This design was run with a modified .lib file in place of the original IHP SG13G2 PDK's. Gate delays, capacitances and power were changed (see the excerpt below), so these are not the results of the original IHP SG13G2. The PDK's .lef, .gds and wire RC files are unchanged.

===== src/rtl/inst_pair_queue.sv =====
// Instruction-pair queue between fetch and decode: a DEPTH-entry FIFO of {pc, first, second}
// with a full-based stall to fetch and flush on redirect. Optional stats: define IQ_STATS_EN.
module inst_pair_queue #(
  parameter int DEPTH = 4,
  localparam int AW = $clog2(DEPTH)
) (
  input  logic          clock,
  input  logic          reset,
  input  logic          flush,
  input  logic          in_valid,
  input  logic [31:0]   pc_in,
  input  logic [31:0]   first_in,
  input  logic [31:0]   second_in,
  output logic          stall,
  output logic          out_valid,
  input  logic          out_ready,
  output logic [31:0]   out_pc,
  output logic [31:0]   out_first,
  output logic [31:0]   out_second,
  output logic [AW:0]   count
`ifdef IQ_STATS_EN
  ,
  output logic [31:0]   stall_cycles,
  output logic [15:0]   flush_count
`endif
);

  localparam logic [AW:0] FULL_CNT = (AW+1)'(DEPTH);

  logic [95:0]   mem_q [DEPTH];
  logic [AW-1:0] wr_ptr_q, wr_ptr_d;
  logic [AW-1:0] rd_ptr_q, rd_ptr_d;
  logic [AW:0]   count_q, count_d;
  logic          enq, deq;

  function automatic logic [31:0] sat_inc32(input logic [31:0] v);
    return (&v) ? v : v + 32'd1;
  endfunction

  function automatic logic [15:0] sat_inc16(input logic [15:0] v);
    return (&v) ? v : v + 16'd1;
  endfunction

  // Status decoded from registered occupancy only; out_ready never reaches stall.
  assign stall     = (count_q == FULL_CNT);
  assign out_valid = (count_q != '0);
  assign count     = count_q;

  assign enq = in_valid & ~stall & ~flush;
  assign deq = out_valid & out_ready & ~flush;

  assign {out_pc, out_first, out_second} = mem_q[rd_ptr_q];

  always_comb begin
    wr_ptr_d = wr_ptr_q;
    rd_ptr_d = rd_ptr_q;
    count_d  = count_q;
    if (flush) begin
      wr_ptr_d = '0;
      rd_ptr_d = '0;
      count_d  = '0;
    end else begin
      if (enq) wr_ptr_d = wr_ptr_q + AW'(1);
      if (deq) rd_ptr_d = rd_ptr_q + AW'(1);
      unique case ({enq, deq})
        2'b10:   count_d = count_q + (AW+1)'(1);
        2'b01:   count_d = count_q - (AW+1)'(1);
        default: count_d = count_q;
      endcase
    end
  end

  // Control state: reset has priority over flush.
  always_ff @(posedge clock) begin
    if (!reset) begin
      wr_ptr_q <= '0;
      rd_ptr_q <= '0;
      count_q  <= '0;
    end else begin
      wr_ptr_q <= wr_ptr_d;
      rd_ptr_q <= rd_ptr_d;
      count_q  <= count_d;
    end
  end

  // Storage is never reset; enq only fires when the slot at wr_ptr is free.
  always_ff @(posedge clock) begin
    if (enq) mem_q[wr_ptr_q] <= {pc_in, first_in, second_in};
  end

`ifdef IQ_STATS_EN
  logic [31:0] stall_cycles_q;
  logic [15:0] flush_count_q;

  always_ff @(posedge clock) begin
    if (!reset) begin
      stall_cycles_q <= '0;
      flush_count_q  <= '0;
    end else begin
      if (stall && in_valid) stall_cycles_q <= sat_inc32(stall_cycles_q);
      if (flush)             flush_count_q  <= sat_inc16(flush_count_q);
    end
  end

  assign stall_cycles = stall_cycles_q;
  assign flush_count  = flush_count_q;
`endif

endmodule


===== config.mk =====
export PLATFORM = ihp-sg13g2
export DESIGN_NAME = inst_pair_queue
export DESIGN_NICKNAME = d
export VERILOG_FILES = /design/src/rtl/inst_pair_queue.sv
export SDC_FILE = /design/constraint.sdc
export NUM_CORES = 1
export LEC_CHECK = 0
export ABC_AREA = 1
export BUFFER_PORTS_ARGS = -buffer_cell sg13g2_buf_2
export CORE_MARGIN = 22
export CORE_UTILIZATION = 59
export DETAILED_ROUTE_END_ITERATION = 8
export LIB_FILES = /design/modified/sg13g2_stdcell_typ_1p20V_25C.lib
export MAX_ROUTING_LAYER = Metal4
export PLACE_DENSITY = 0.82
export REMOVE_ABC_BUFFERS = 1
export SLEW_MARGIN = 0
export SYNTH_ARGS = -nofsm -noshare
export SYNTH_HDL_FRONTEND = slang
export SYNTH_SLANG_ARGS = --single-unit
export TNS_END_PERCENT = 5

===== constraint.sdc =====
create_clock -name clock -period 2.3 [get_ports clock]
set_clock_uncertainty 0.2 [all_clocks]
set_input_delay 0.575 -clock clock [delete_from_list [all_inputs] [get_ports clock]]
set_output_delay 0.575 -clock clock [all_outputs]
set_load 0.01 [all_outputs]

===== ihp-sg13g2_excerpts/config.mk =====
# From ihp-sg13g2/config.mk (excerpt)
# The design's config.mk overrides what is set with ?=.
export DONT_USE_CELLS += \
sg13g2_lgcp_1 \
sg13g2_sighold \
sg13g2_slgcp_1 \
sg13g2_dfrbp_2
export MIN_ROUTING_LAYER    ?= Metal2
export MAX_ROUTING_LAYER    ?= Metal5

===== ihp-sg13g2_excerpts/tech.lef =====
# From ihp-sg13g2/lef/sg13g2_tech.lef (excerpt)
LAYER Metal1
  TYPE ROUTING ;
  DIRECTION HORIZONTAL ;
  PITCH 0.42 ;
  WIDTH 0.16 ;
END Metal1
LAYER Metal2
  TYPE ROUTING ;
  DIRECTION VERTICAL ;
  PITCH 0.48 ;
  WIDTH 0.20 ;
END Metal2
LAYER Metal3
  TYPE ROUTING ;
  DIRECTION HORIZONTAL ;
  PITCH 0.42 ;
  WIDTH 0.20 ;
END Metal3
LAYER Metal4
  TYPE ROUTING ;
  DIRECTION VERTICAL ;
  PITCH 0.48 ;
  WIDTH 0.20 ;
END Metal4
LAYER Metal5
  TYPE ROUTING ;
  DIRECTION HORIZONTAL ;
  PITCH 0.42 ;
  WIDTH 0.20 ;
END Metal5
# From ihp-sg13g2/lef/sg13g2_stdcell.lef (excerpt)
SITE CoreSite
  CLASS CORE ;
  SIZE 0.48 BY 3.78 ;
END CoreSite

===== ihp-sg13g2_excerpts/setRC.tcl =====
# From ihp-sg13g2/setRC.tcl (excerpt)
# kohm/um and pF/um, for estimates until the routed wires are extracted.
set_layer_rc -layer Metal2 -resistance 2.53519E-03 -capacitance 1.69121E-04
set_layer_rc -layer Metal3 -resistance 1.54329E-03 -capacitance 1.82832E-04
set_layer_rc -layer Metal4 -resistance 6.31424E-04 -capacitance 1.66454E-04
set_layer_rc -layer Metal5 -resistance 6.84051E-04 -capacitance 8.57431E-05
set_wire_rc -signal -resistance 2.07259E-03 -capacitance 1.73072E-04
set_wire_rc -clock -resistance 2.48603E-03 -capacitance 1.44812E-04

===== ihp-sg13g2_excerpts/modified/cells.lib =====
/* Modified .lib (not the original IHP SG13G2 values) */
/* Excerpt of the modified library that the flow read. Cells: for some kinds of gate, the type with
   the most total area after synthesis of the first run. Some cells of the worst setup path after
   layout of the first run are included. Some of that path's arcs have their delay table, with only
   the index points near the path's slews and loads. Of an arc's conditions, only those that set its
   delay on the path are kept. Further tables are examples, with their first few index points only.
   Everything else is left out. */
/* /design/modified/sg13g2_stdcell_typ_1p20V_25C.lib (modified) */
library (sg13g2_stdcell_typ_1p20V_25C) {
  delay_model : table_lookup;
  capacitive_load_unit (1,pf);
  leakage_power_unit : "1pW";
  time_unit : "1ns";
  voltage_unit : "1V";
  nom_voltage : 1.2;
  power_lut_template (POWER_7x7ds1) {
    variable_1 : input_transition_time;
    variable_2 : total_output_net_capacitance;
  }
  lu_table_template (TIMING_DELAY_7x7ds1) {
    variable_1 : input_net_transition;
    variable_2 : total_output_net_capacitance;
  }
  power_lut_template (passive_POWER_7x1ds1) {
    variable_1 : input_transition_time;
  }
  cell (sg13g2_a21oi_1) {
    area : 9.072;
    cell_leakage_power : 259.863;
    pin (Y) {
      direction : "output";
      function : "!((A1*A2)+B1)";
      timing () {
        related_pin : "A1";
        timing_sense : negative_unate;
        timing_type : combinational;
        cell_rise (TIMING_DELAY_7x7ds1) {
          index_1 ("0.0186, 0.0966, 0.174");
          index_2 ("0.001, 0.0234, 0.039");
          values ( \
            "0.0910058, 0.346684, 0.521348", \
            "0.140937, 0.409654, 0.585141", \
            "0.168269, 0.462597, 0.640316" \
          );
        }
      }
    }
    pin (A1) {
      direction : "input";
      capacitance : 0.0020796;
    }
    pin (A2) {
      direction : "input";
      capacitance : 0.00210415;
    }
    pin (B1) {
      direction : "input";
      capacitance : 0.00198602;
    }
  }
  cell (sg13g2_and2_1) {
    area : 9.072;
    cell_leakage_power : 178.893;
    pin (X) {
      direction : "output";
      function : "(A*B)";
      timing () {
        related_pin : "A";
        timing_sense : positive_unate;
        timing_type : combinational;
        cell_rise (TIMING_DELAY_7x7ds1) {
          index_1 ("0.0186, 0.0966, 0.174");
          index_2 ("0.001, 0.0234, 0.039");
          values ( \
            "0.105413, 0.21478, 0.284268", \
            "0.156595, 0.26751, 0.336876", \
            "0.190181, 0.30241, 0.372136" \
          );
        }
      }
    }
    pin (A) {
      direction : "input";
      capacitance : 0.00231373;
    }
    pin (B) {
      direction : "input";
      capacitance : 0.00230787;
    }
  }
  cell (sg13g2_buf_16) {
    area : 45.36;
    cell_leakage_power : 2950.88;
    pin (X) {
      direction : "output";
      function : "A";
    }
    pin (A) {
      direction : "input";
      capacitance : 0.0117644;
    }
  }
  cell (sg13g2_buf_8) {
    area : 23.5872;
    pin (X) {
      direction : "output";
      function : "A";
      timing () {
        related_pin : "A";
        timing_sense : positive_unate;
        timing_type : combinational;
        cell_fall (TIMING_DELAY_7x7ds1) {
          index_1 ("0.0186, 0.0966, 0.174");
          index_2 ("0.001, 0.1872");
          values ( \
            "0.0882571, 0.180018", \
            "0.140277, 0.233731", \
            "0.174912, 0.271396" \
          );
        }
      }
    }
    pin (A) {
      direction : "input";
      capacitance : 0.00591039;
    }
  }
  cell (sg13g2_dfrbpq_1) {
    area : 48.9888;
    cell_leakage_power : 1015.93;
    pin (Q) {
      direction : "output";
      function : "IQ";
    }
    pin (CLK) {
      direction : "input";
      capacitance : 0.00207726;
      internal_power () {
        rise_power (passive_POWER_7x1ds1) {
          index_1 ("0.0186, 0.0966");
          values ( \
            "0.00706995, 0.00682272" \
          );
        }
      }
    }
    pin (D) {
      direction : "input";
      capacitance : 0.00106471;
    }
    pin (RESET_B) {
      direction : "input";
      capacitance : 0.00381499;
    }
    ff (IQ,IQN) {
      clear : "RESET_B'";
      clocked_on : "CLK";
      next_state : "D";
    }
  }
  cell (sg13g2_dfrbpq_2) {
    area : 50.8032;
    pin (Q) {
      direction : "output";
      function : "IQ";
      timing () {
        related_pin : "CLK";
        timing_sense : non_unate;
        timing_type : rising_edge;
        cell_fall (TIMING_DELAY_7x7ds1) {
          index_1 ("0.0186, 0.0966");
          index_2 ("0.001, 0.0468");
          values ( \
            "0.281885, 0.387296", \
            "0.34539, 0.450679" \
          );
        }
      }
    }
    pin (CLK) {
      direction : "input";
      capacitance : 0.00208429;
    }
    pin (D) {
      direction : "input";
      capacitance : 0.00106746;
    }
    pin (RESET_B) {
      direction : "input";
      capacitance : 0.00384804;
    }
    ff (IQ,IQN) {
      clear : "RESET_B'";
      clocked_on : "CLK";
      next_state : "D";
    }
  }
  cell (sg13g2_inv_1) {
    area : 5.4432;
    cell_leakage_power : 158.138;
    pin (Y) {
      direction : "output";
      function : "!(A)";
      timing () {
        related_pin : "A";
        timing_sense : negative_unate;
        timing_type : combinational;
        cell_fall (TIMING_DELAY_7x7ds1) {
          index_1 ("0.0966, 0.174");
          index_2 ("0.001, 0.0234");
          values ( \
            "0.05278, 0.156741", \
            "0.067041, 0.20202" \
          );
        }
      }
    }
    pin (A) {
      direction : "input";
      capacitance : 0.0030395;
    }
  }
  cell (sg13g2_nand2_2) {
    area : 10.8864;
    cell_leakage_power : 226.439;
    pin (Y) {
      direction : "output";
      function : "!(A*B)";
      timing () {
        related_pin : "A";
        timing_sense : negative_unate;
        timing_type : combinational;
        cell_rise (TIMING_DELAY_7x7ds1) {
          index_1 ("0.0186, 0.0966");
          index_2 ("0.001, 0.0468");
          values ( \
            "0.0376184, 0.159515", \
            "0.0717083, 0.238008" \
          );
        }
      }
      internal_power () {
        related_pin : "B";
        rise_power (POWER_7x7ds1) {
          index_1 ("0.0186, 0.0966, 0.174");
          index_2 ("0.001, 0.0468, 0.078");
          values ( \
            "0.0030317, 0.00329376, 0.00324881", \
            "0.00281047, 0.00307798, 0.00311086", \
            "0.00302139, 0.00301859, 0.00306176" \
          );
        }
      }
    }
    pin (A) {
      direction : "input";
      capacitance : 0.00480879;
    }
    pin (B) {
      direction : "input";
      capacitance : 0.00491329;
    }
  }
  cell (sg13g2_nor2_1) {
    area : 7.2576;
    cell_leakage_power : 108.63;
    pin (Y) {
      direction : "output";
      function : "!(A+B)";
      timing () {
        related_pin : "A";
        timing_sense : negative_unate;
        timing_type : combinational;
        cell_rise (TIMING_DELAY_7x7ds1) {
          index_1 ("0.0186, 0.0966, 0.174");
          index_2 ("0.001, 0.0234");
          values ( \
            "0.0671166, 0.276667", \
            "0.104977, 0.326464", \
            "0.125549, 0.369914" \
          );
        }
      }
    }
    pin (A) {
      direction : "input";
      capacitance : 0.00310149;
    }
    pin (B) {
      direction : "input";
      capacitance : 0.00297744;
    }
  }
  cell (sg13g2_o21ai_1) {
    area : 9.072;
    cell_leakage_power : 296.338;
    pin (Y) {
      direction : "output";
      function : "!((A1+A2)*B1)";
      timing () {
        related_pin : "B1";
        timing_sense : negative_unate;
        timing_type : combinational;
        when : "(!A1 * A2)";
        cell_rise (TIMING_DELAY_7x7ds1) {
          index_1 ("0.0186, 0.0966");
          index_2 ("0.001, 0.0234");
          values ( \
            "0.0285703, 0.113211", \
            "0.0544913, 0.160509" \
          );
        }
      }
      internal_power () {
        related_pin : "B1";
        rise_power (POWER_7x7ds1) {
          index_1 ("0.0186, 0.0966, 0.174");
          index_2 ("0.001, 0.0234, 0.039");
          values ( \
            "0.00132913, 0.00173218, 0.0017262", \
            "0.00120876, 0.00154695, 0.00157753", \
            "0.00132513, 0.00143342, 0.00154043" \
          );
        }
      }
    }
    pin (A1) {
      direction : "input";
      capacitance : 0.00279839;
    }
    pin (A2) {
      direction : "input";
      capacitance : 0.0027727;
    }
    pin (B1) {
      direction : "input";
      capacitance : 0.00266399;
    }
  }
  cell (sg13g2_tiehi) {
    area : 7.2576;
    cell_leakage_power : 91.1638;
    pin (L_HI) {
      direction : "output";
      function : "1";
    }
  }
}

Results with the modified .lib:
Cells and area after synthesis of the first run, for the excerpt's cell types
Instances and area: dfrbpq_1 (count 393, area 19252.6 um^2); o21ai_1 (count 779, area 7067.1 um^2); nand2_2 (count 351, area 3821.1 um^2); buf_16 (count 42, area 1905.1 um^2); inv_1 (count 204, area 1110.4 um^2); buf_8 (count 39, area 919.9 um^2); nor2_1 (count 98, area 711.2 um^2); a21oi_1 (count 3, area 27.2 um^2); and2_1 (count 1, area 9.1 um^2); tiehi (count 1, area 7.3 um^2); types not in the excerpt (11) (count 132, area 1045.1 um^2); all cells (count 2043, area 35876.1 um^2).

Cell delays on the worst setup path of the routed design of the first run
With extracted wires. A load is pins plus wire; the timer also models wire resistance, so a delay can differ from the table's value at that load.

Kind: register -> output. Launch clock arrival: 0.4346 ns.

Arc by arc: dfrbpq_2 (arc CLK to Q, edge in and out rise to fall, wire delay to the input 0.0000 ns, slew at the input 0.0364 ns, fanout 3, output load 0.0280 pF, cell delay 0.3581 ns); buf_8 (arc A to X, edge in and out fall to fall, wire delay to the input 0.0006 ns, slew at the input 0.0936 ns, fanout 3, output load 0.0344 pF, cell delay 0.1548 ns); buf_16 (arc A to X, edge in and out fall to fall, wire delay to the input 0.0008 ns, slew at the input 0.0419 ns, fanout 6, output load 0.0541 pF, cell delay 0.1168 ns); buf_2 (arc A to X, edge in and out fall to fall, wire delay to the input 0.0009 ns, slew at the input 0.0367 ns, fanout 8, output load 0.0329 pF, cell delay 0.1572 ns); o21ai_1 (arc A1 to Y, edge in and out fall to rise, wire delay to the input 0.0003 ns, slew at the input 0.0873 ns, fanout 1, output load 0.0073 pF, cell delay 0.1496 ns); inv_1 (arc A to Y, edge in and out rise to fall, wire delay to the input 0.0001 ns, slew at the input 0.1199 ns, fanout 1, output load 0.0047 pF, cell delay 0.0760 ns); o21ai_1 (arc B1 to Y, edge in and out fall to rise, wire delay to the input 0.0000 ns, slew at the input 0.0507 ns, fanout 1, output load 0.0086 pF, cell delay 0.0710 ns); o21ai_1 (arc B1 to Y, edge in and out rise to fall, wire delay to the input 0.0001 ns, slew at the input 0.1367 ns, fanout 1, output load 0.0091 pF, cell delay 0.1117 ns); buf_2 (arc A to X, edge in and out fall to fall, wire delay to the input 0.0001 ns, slew at the input 0.0882 ns, fanout 1, output load 0.0156 pF, cell delay 0.1586 ns).

Arrival: 1.7917 ns. Data required time: 1.5250 ns. Setup slack: -0.2667 ns.

Results with the modified .lib:
==> impl_metrics.py, run 1 <==
metrics = {
    "status": {
        "status": "finished with violations",
        "violations": "setup timing",
    },
    "synth": {
        "yosysTopAreaCellShare_pct": 53.7,
        "avgSynthCellArea_um2": 17.6,
        "netlist_area_um2": 35900,
        "synthTopCellsByArea": "dfrbpq_1 54%, o21ai_1 20%, nand2_2 11%, buf_16 5.3%, inv_1 3.1%",
        "synth_seq_cells": 393,
        "ys.flop_type": "dfrbpq_1",
        "ys_seq_area_share_pct": 53.7,
        "yosysMostFrequentCell": "o21ai_1",
        "yosys.area.top_type": "dfrbpq_1",
        "synth.distinct_cells": 21,
        "yosys_warnings": 1,
        "syn_inst": 2043,
        "netlist_top_cells_count": "779 x o21ai_1, 393 x dfrbpq_1, 351 x nand2_2, 204 x inv_1, 98 x nor2_1",
    },
    "power": {
        "p_leak_nw": 2420,
        "power.total_mw": 12.5,
        "internal-power_mw": 9.83,
        "switching_power_mw": 2.64,
        "switching_share_pct": 21.2,
        "vdd_drop_max_v": 0.00587,
        "seqPwrFrac_pct": 55.1,
        "powerDensity_nw_per_um2": 278,
        "p_clk_share_pct": 35.5,
        "power_frac_comb_pct": 9.4,
    },
    "timing": {
        "min_period_ns": 2.57,
        "finalWorstSetupSlack_ns": -0.267,
        "whs_ns": 0.241,
        "slew_headroom_pct": 88.2,
        "worst_pin_slew_ns": 0.297,
        "drv_fanout": 0,
        "final_hold_viol_count": 0,
        "fmax_mhz": 390,
        "grt_setup_unrepaired": "yes",
        "setup-violations-final": 102,
        "period_share_pct": 112,
        "slew_violations": 0,
    },
    "floorplan": {
        "fp.dieH_um": 291,
        "io_pins": 202,
        "initial_core_util_pct": 59.3,
        "die_w_um": 291,
        "dieArea_um2": 84400,
        "core_area_um2": 60500,
        "tap_cells": 0,
        "rows": 65,
    },
    "global_routing": {
        "grtUsageTotal_pct": 14.4,
        "grt_first_pass_wirelength_um": 107000,
        "grt_pass1_vias": 16100,
        "grt_max_degree": 9,
        "grt_overflow": 0,
        "antenna_found_initial": 0,
    },
    "cts": {
        "clockBufferDepth": 3,
        "numCtsBuffers": 59,
        "clock-sinks": 393,
        "postCtsHoldBufs": 0,
        "clk_pin_slew_ns": 0.04,
        "htree_levels": 3,
        "clock-root-buffer": "buf_8",
        "cts_tree": "done",
        "worstSkewPairLatency_ns": 0.44,
    },
    "worst_hold_path": {
        "hold_depth": 3,
        "hold_path.class": "input port to register",
        "min_from": "pc_in[4]",
        "min_to": "mem_q[2][68]",
    },
    "placed_design": {
        "place.gp.congestion": 0.677,
        "dp_slack_ns": -0.650,
        "place_hpwl_um": 52200,
        "port-buffer-count": 201,
    },
    "finish": {
        "diodes": 0,
        "area_delta_synth_final_pct": 24.9,
        "nNetsFinal": 2962,
        "drive_gt1_share_pct": 30.0,
        "n_fill_cell": 2562,
    },
    "setup_path": {
        "reg2reg_slack_ns": -0.03,
        "r2r_cells": 10,
        "timing.rr.end": "mem_q[0][70]",
        "crit_fanout": 8,
        "crit_path_end_kind": "output pin",
        "cp.required_ns": 1.52,
        "arrival_ns": 1.79,
        "worstSetupPathType": "register to output pin",
        "r2r-start": "count[1]",
        "start_kind": "register",
    },
    "drt": {
        "drt_iter0_drc": 902,
        "viasPerCell": 5.60,
        "post_drt_wl_per_cell_um": 24.6,
        "routed_wl_um": 70500,
        "first_pass_iters": 5,
        "vias": 16100,
        "drc": 0,
        "drtAntennaViolNets": 0,
    },
    "flow_run": {
        "maxCapViolCount": 0,
    },
}
[how the worst max path moves through the flow]
| stage | depth (start not counted) | end |
|---|---|---|
| after CTS | 9 | out_first[17] |
| after floorplan | 6 | mem_q[0][0] |
| after global routing | 8 | out_pc[22] |
| after global placement | 9 | mem_q[1][25] |
| final | 8 | out_first[31] |
| after detailed placement | 9 | mem_q[1][25] |
[kinds of logic (layout without fill, tap and decap cells)]
logic type / count (synthesis) / after routing / share of synthesized area (%)
AO/OA/AOI/OAI: 782 / 782 / 19.8
AND/OR/NAND/NOR: 508 / 508 / 14.0
flip-flops: 393 / 393 / 53.7
buffers and inverters: 359 / 791 / 12.6
other: 1 / 393 / 0.0202
[placed cells by master (no fill, tap or decap)]
| cell | instances |
|---|---|
| inv_4 | 3 |
| nor2b_1 | 4 |
| buf_2 | 290 |
| and2_1 | 1 |
| a21oi_1 | 3 |
| nand3_1 | 9 |
| nand4_1 | 1 |
| buf_16 | 84 |
| nand2_2 | 351 |
| nand2b_1 | 1 |
| inv_1 | 202 |
| buf_8 | 65 |
| o21ai_1 | 779 |
| nor2_2 | 6 |
| buf_4 | 58 |
| buf_1 | 88 |
| dfrbpq_2 | 3 |
| nand2_1 | 39 |
| nor2_1 | 95 |
| nand3b_1 | 1 |
| dfrbpq_1 | 390 |
| tiehi | 393 |
| inv_2 | 1 |
[power groups by stage]
stage / clock (mW) / combinational (mW) / sequential [mW]
after floorplan: 0 / 0.872 / 6.85
after global placement: 0 / 1.05 / 6.90
after detailed placement: 0 / 1.11 / 6.92
after CTS: 4.45 / 1.14 / 6.87
after global routing: 4.69 / 1.33 / 6.92
final: 4.43 / 1.17 / 6.87
[area by class of cell]
| type | count | area, µm² | area share, % |
|---|---|---|---|
| tie | 393 | 2850 | 6.36 |
| multi-input combinational | 1290 | 12100 | 27.0 |
| sequential | 393 | 19300 | 43.0 |
| clock inverter | 1 | 10.9 | 0.0243 |
| clock buffer | 66 | 2760 | 6.16 |
| timing repair buffer | 519 | 6690 | 14.9 |
| inverter | 205 | 1130 | 2.52 |
[registers in the layout, summed over array words and instances (netlist names), named ones only]
name	count
count	3
mem_q	384
rd_ptr_q	2
wr_ptr_q	2
[layer usage]
metal | global-route usage [%] | routed length [µm]
Metal5 | - | 0
Metal4 | 0.0970 | 2460
Metal3 | 15.5 | 28500
Metal2 | 27.3 | 39600
[through the flow]
| stage | instance area (µm²) | cells | util, % | TNS (ns) |
|---|---|---|---|---|
| after detailed placement | 39500 | 2782 | 65.3 | -86.64 |
| after CTS | 43800 | 2855 | 72.3 | -18.87 |
| after global placement | 39500 | 2782 | 65.3 | -75.87 |
| final | 44800 | 2867 | 74.1 | -13.77 |
| after floorplan | 35300 | 2281 | - | -3752.48 |
| after global routing | 44800 | 2867 | 74.1 | -54.24 |
[what timing repair did]
item | CTS | global route
hold endpoints to repair | 0 | 0
endpoints found under the setup margin | 301 | 444
pin swaps | 46 | 46
setup buffers | 6 | 12
resized for setup | 226 | 131
[worst max-delay path, cell delays in order, from the launching register on]
cell and delay [ns]:
dfrbpq_2 0.36, buf_8 0.15, buf_16 0.12, buf_2 0.16, o21ai_1 0.15, inv_1 0.08
o21ai_1 0.07, o21ai_1 0.11, buf_2 0.16
No activity file was read; power rests on OpenSTA's default activity.
==> run 2, diff against run 1 <==
Settings changed: ABC_AREA 1 to unset, CORE_UTILIZATION 59 to 58.
Clock period 2.3 ns to 2.8 ns, I/O delays scaled along.
Results with the modified .lib:
==> impl_metrics.py, run 2 <==
metrics = {
    "finish": {
        "n_fill_cell": 2076,
        "largest_register_ffs": 384,
        "nNetsFinal": 1816,
        "drive_gt1_share_pct": 20.5,
        "most-common-layout-cells": "393 x tiehi, 391 x dfrbpq_1, 384 x mux2_1",
        "final_common_cell": "tiehi",
        "multi_input_area_um2": 11100,
        "regMostFlops": "mem_q",
        "area_delta_synth_final_pct": 24.0,
        "diodes": 0,
        "finalNonFillerCells": 1721,
        "regArea_um2": 19300,
    },
    "synth": {
        "netlist_top_cells_count": "393 x dfrbpq_1, 384 x mux2_1, 96 x mux4_1, 24 x buf_8, 17 x buf_1",
        "synth_seq_cells": 393,
        "yosys.area.top_type": "dfrbpq_1",
        "ys_seq_area_share_pct": 60.3,
        "ys.flop_type": "dfrbpq_1",
        "synth.distinct_cells": 30,
        "yosysMostFrequentCell": "dfrbpq_1",
        "yosysTopAreaCellShare_pct": 60.3,
        "synthTopCellsByArea": "dfrbpq_1 60%, mux2_1 22%, mux4_1 11%, buf_16 2.1%, buf_8 1.8%",
        "syn_inst": 994,
        "netlist_area_um2": 31900,
        "yosys_warnings": 1,
        "avgSynthCellArea_um2": 32.1,
    },
    "drt": {
        "drc": 0,
        "route.metal4.wl_um": 160,
        "route.metal3.wl_um": 24100,
        "drtAntennaViolNets": 0,
        "routed_wl_um": 54600,
        "post_drt_wl_per_cell_um": 31.8,
        "viasPerCell": 5.59,
        "vias": 9621,
        "first_pass_iters": 4,
        "drt_iter0_drc": 376,
        "detail_route.wirelength.metal2_um": 30400,
    },
    "power": {
        "powerDensity_nw_per_um2": 259,
        "p_leak_nw": 2050,
        "vdd_drop_max_v": 0.00563,
    },
    "setup_path": {
        "cp.required_ns": 1.90,
        "r2r-start": "count[2]",
        "crit_fanout": 8,
        "path_delay_family": "buffers and inverters",
        "worstSetupPathType": "register to output pin",
        "timing.rr.end": "mem_q[0][76]",
        "crit_top_cell": "buf_16",
        "cpMaxStageDelayCell": "mux4_1",
        "arrival_ns": 1.86,
        "r2r_cells": 7,
        "critPathMaxStageDelay_ns": 0.48,
        "start_kind": "register",
        "crit_chain": "buf_8, buf_16, buf_16, mux4_1, buf_2",
        "path_depth": 5,
        "reg2reg_slack_ns": 0.20,
        "crit_path_end_kind": "output pin",
        "critPathBufInv": 4,
    },
    "global_routing": {
        "grt_max_degree": 9,
        "grt_pass1_vias": 11300,
        "grtUsageTotal_pct": 12.7,
        "grt_overflow": 0,
        "grt_first_pass_wirelength_um": 84000,
        "antenna_found_initial": 0,
    },
    "worst_hold_path": {
        "min_to": "mem_q[3][54]",
        "min_from": "mem_q[3][54]",
        "hold_path.class": "register to register",
        "hold_depth": 1,
    },
    "floorplan": {
        "dieArea_um2": 77600,
        "core_area_um2": 54000,
        "tap_cells": 0,
        "rows": 61,
        "fp.dieH_um": 279,
        "io_pins": 202,
        "die_w_um": 279,
        "initial_core_util_pct": 59.1,
    },
    "timing": {
        "min_period_ns": 2.76,
        "worst_pin_slew_ns": 0.348,
        "slew_violations": 0,
        "final_hold_viol_count": 0,
        "setup-violations-final": 0,
        "whs_ns": 0.383,
        "slew_headroom_pct": 86.1,
        "period_share_pct": 98.6,
        "drv_fanout": 0,
        "grt_setup_unrepaired": "yes",
        "fmax_mhz": 362,
    },
    "status": {
        "status": "completed",
    },
    "cts": {
        "htree_levels": 3,
        "postCtsHoldBufs": 0,
        "clock-root-buffer": "buf_8",
        "worstSkewPairLatency_ns": 0.44,
        "clk_pin_slew_ns": 0.04,
        "cts_tree": "done",
        "clockBufferDepth": 3,
        "numCtsBuffers": 59,
        "clock-sinks": 393,
    },
    "placed_design": {
        "port-buffer-count": 201,
        "place_hpwl_um": 41900,
        "place_inst": 1653,
        "place.gp.congestion": 0.650,
    },
    "flow_run": {
        "maxCapViolCount": 0,
    },
}
-- run 2: cell count changes after synthesis, sizes merged, moves of 3 or more --
cell   before  now
and3        0    3
buf       154   75
inv       205    2
mux2        0  384
mux4        0   96
nand2     390    1
nand3       9    1
nor2      101   10
nor3        0    3
o21ai     779    4
or3         0    3
xor2        0    3
-- run 2: report_power, final --
group	total (mW)	switching, mW	internal [mW]
combinational	1.00	0.417	0.585
sequential	5.66	0.239	5.42
clock	3.60	1.29	2.31
total	10.3	1.95	8.31
-- run 2: layout make-up --
| class | instances | share of cell area [%] |
|---|---|---|
| clock buffers | 66 | 6.97 |
| clock inverters | 1 | 0.0275 |
| inverters | 2 | 0.0275 |
| multi-input cells | 523 | 28.0 |
| flip-flops and latches | 393 | 48.6 |
| tie cells | 393 | 7.20 |
| repair buffers | 343 | 9.18 |
-- run 2: worst reg2reg max path: cells and delay by family, from the launching register on --
kind,cells,stage delay (ns)
buffers and inverters,3,0.67
DFF,1,0.45
and+or+nand+nor,2,0.44
muxes,1,0.37
AOI/OAI and AO/OA,1,0.25
-- run 2: cells by family after synthesis --
| group | count (synthesis) | synth area share, % |
|---|---|---|
| muxes | 480 | 33.3 |
| buffers and inverters | 77 | 5.00 |
| AOI/OAI and AO/OA | 9 | 0.273 |
| other | 1 | 0.0227 |
| and+or+nand+nor | 31 | 1.01 |
| xor gates and xnor gates | 3 | 0.136 |
| DFF | 393 | 60.3 |
-- run 2: timing repair --
action | 4_1_cts | 5_1_grt
setup endpoints to repair | 94 | 91
setup buffers | 0 | 1
resized for setup | 63 | 29
pin swaps | 0 | 1
-- run 2: layer usage --
layer | track usage (%) | up-vias | part of all wire [%]
Metal5 | - | - | 0
Metal4 | 0 | 0 | 0.29
Metal3 | 14.7 | 27 | 44
Metal2 | 22.7 | 4393 | 56
Metal1 | - | 5201 | -
-- run 2: per-stage QoR --
stage	power (mW)	util (%)	setup WS, ns	TNS, ns	instance area, µm²
floorplan	6.34	-	-4.10	-1336.53	33200
global placement	6.65	66.9	0.0188	0	36100
detailed placement	6.70	66.9	-0.000347	-0.000347	36100
CTS	10.3	72.8	-0.0236	-0.0626	39300
global route	10.7	73.3	-0.0863	-1.23	39600
finish	10.3	73.3	0.0402	0	39600
-- run 2: how the worst max path moves through the flow --
stage                   from  slack (ns)             end
finish              register        0.04  out_second[13]
global route        register       -0.09   out_second[8]
CTS                 register       -0.02    out_first[7]
detailed placement     flush     -0.0003    mem_q[3][76]
global placement       flush        0.02    mem_q[1][56]
floorplan           count[0]       -4.10     mem_q[2][0]
==> run 3, diff against run 2 <==
Settings changed: ABC_AREA set to 1, CORE_UTILIZATION 58 to 59, CTS_CLUSTER_DIAMETER set to 200.
Results with the modified .lib:
==> impl_metrics.py, run 3 (same netlist as run 1, synthesis figures left out) <==
metrics = {
    "status": {
        "status": "completed",
    },
    "timing": {
        "slew_headroom_pct": 90.5,
        "setup-violations-final": 0,
        "final_hold_viol_count": 0,
        "period_share_pct": 97.6,
        "worst_pin_slew_ns": 0.238,
        "slew_violations": 0,
        "setup-tns-final_ns": 0,
        "drv_fanout": 0,
        "grt_setup_unrepaired": "yes",
        "fmax_mhz": 366,
        "min_period_ns": 2.73,
    },
    "worst_hold_path": {
        "hold_path.class": "register to register",
        "min_to": "mem_q[1][21]",
        "hold_depth": 2,
        "min_from": "mem_q[1][21]",
    },
    "setup_path": {
        "critPathBufInv": 4,
        "crit_chain": "inv_4, buf_2, buf_2, o21ai_1, o21ai_1, buf_2",
        "cp.required_ns": 1.90,
        "arrival_ns": 1.83,
        "worstSetupPathType": "register to output pin",
        "timing.rr.end": "mem_q[3][10]",
        "path_depth": 6,
        "r2r-start": "count[0]",
        "r2r_cells": 11,
        "cpMaxStageDelayCell": "dfrbpq_2",
        "path_delay_family": "buffers and inverters",
        "crit_fanout": 7,
        "reg2reg_slack_ns": 0.19,
        "start_kind": "register",
        "critPathMaxStageDelay_ns": 0.43,
        "crit_path_end_kind": "output pin",
        "crit_top_cell": "buf_2",
    },
    "drt": {
        "vias": 15600,
        "drc": 0,
        "routed_wl_um": 68400,
        "drtAntennaViolNets": 0,
        "drt_iter0_drc": 860,
        "first_pass_iters": 4,
        "post_drt_wl_per_cell_um": 24.2,
        "viasPerCell": 5.53,
    },
    "cts": {
        "worstSkewPairLatency_ns": 0.44,
        "htree_levels": 3,
        "numCtsBuffers": 59,
        "cts_tree": "done",
        "clk_pin_slew_ns": 0.04,
        "postCtsHoldBufs": 0,
        "clock-root-buffer": "buf_8",
        "clock-sinks": 393,
        "clockBufferDepth": 3,
    },
    "floorplan": {
        "rows": 65,
        "tap_cells": 0,
        "fp.dieH_um": 291,
        "io_pins": 202,
        "initial_core_util_pct": 59.3,
        "die_w_um": 291,
        "dieArea_um2": 84400,
        "core_area_um2": 60500,
    },
    "finish": {
        "regMostFlops": "mem_q",
        "largest_register_ffs": 384,
        "area_delta_synth_final_pct": 20.7,
        "most-common-layout-cells": "779 x o21ai_1, 393 x tiehi, 390 x dfrbpq_1",
        "n_fill_cell": 2676,
        "diodes": 0,
        "finalNonFillerCells": 2826,
        "nNetsFinal": 2921,
        "final_common_cell": "o21ai_1",
        "drive_gt1_share_pct": 28.1,
    },
    "global_routing": {
        "grt_max_degree": 9,
        "antenna_found_initial": 0,
        "grt_first_pass_wirelength_um": 104000,
        "grt_overflow": 0,
        "grt_pass1_vias": 15700,
        "grtUsageTotal_pct": 14.0,
    },
    "power": {
        "power.total_mw": 10.2,
        "vdd_drop_max_v": 0.00972,
        "powerDensity_nw_per_um2": 236,
        "p_leak_nw": 2470,
    },
    "flow_run": {
        "maxCapViolCount": 0,
    },
    "placed_design": {
        "place_inst": 2744,
        "port-buffer-count": 201,
        "place.gp.congestion": 0.674,
        "place_hpwl_um": 50700,
    },
}
run 3: changes by cell type in the layout (fill, tap and decap cells not counted), moves of 7 or more:
cell     previous run  this run
buf_1              64       110
o21ai_1             4       779
nand2_2             0       351
buf_8              22        59
inv_1               2       202
nor2_1              9        98
mux4_1             96         0
nand2_1             1        39
mux2_1            384         0
nand3_1             1         9
buf_4              10        17
buf_2             246       295
run 3: worst max-delay path by stage:
stage	startpoint	to
final	register	out_first[2]
after global routing	register	out_first[2]
after CTS	register	out_first[19]
after detailed placement	in_valid	mem_q[3][23]
after global placement	in_valid	mem_q[3][34]
after floorplan	in_valid	mem_q[0][0]
run 3: power breakdown:
part	total (mW)	internal, mW	switching [mW]
clock network	3.63	2.31	1.33
logic	0.934	0.373	0.561
registers	5.64	5.37	0.265
run 3: layout make-up:
cell class / count / area [µm²] / share of cell area (%)
repair buffers: 478 / 5210 / 12.0
clock inverters: 1 / 10.9 / 0.0251
multi-input cells: 1290 / 12100 / 27.9
inverters: 205 / 1120 / 2.60
clock buffers: 66 / 2760 / 6.37
tie cells: 393 / 2850 / 6.58
flip-flops and latches: 393 / 19300 / 44.5
run 3: timing repair:
action | CTS | global route
pin swaps | 0 | 33
hold endpoints to repair | 0 | 0
setup buffers | 0 | 15
gates resized for setup | 82 | 193
setup endpoints to repair | 105 | 392
run 3: through the flow:
step | utilization (%) | cell area (µm²) | hold WS, ns | setup WS [ns]
2_1_floorplan | - | 35300 | 0.251 | -7.72
3_3_place_gp | 64.6 | 39100 | 0.269 | 0.0463
3_5_place_dp | 64.6 | 39100 | 0.274 | -0.0586
4_1_cts | 69.6 | 42100 | 0.294 | -0.0521
5_1_grt | 71.6 | 43300 | 0.311 | -0.0988
6_report | 71.6 | 43300 | 0.293 | 0.0661
run 3: layer usage:
metal	vias up	GRT usage [%]	wire, µm
Metal5	-	-	0
Metal4	0	0.163	2450
Metal3	422	15.4	28400
Metal2	7020	25.9	37600
Metal1	8172	-	-
run 3: worst register-to-register path: cells and delay by family, from the launching register on:
kind / cells / stage delay [ns]
simple gates: 4 / 0.66
flops: 1 / 0.36
compound gates: 2 / 0.27
buf+inv: 5 / 0.88
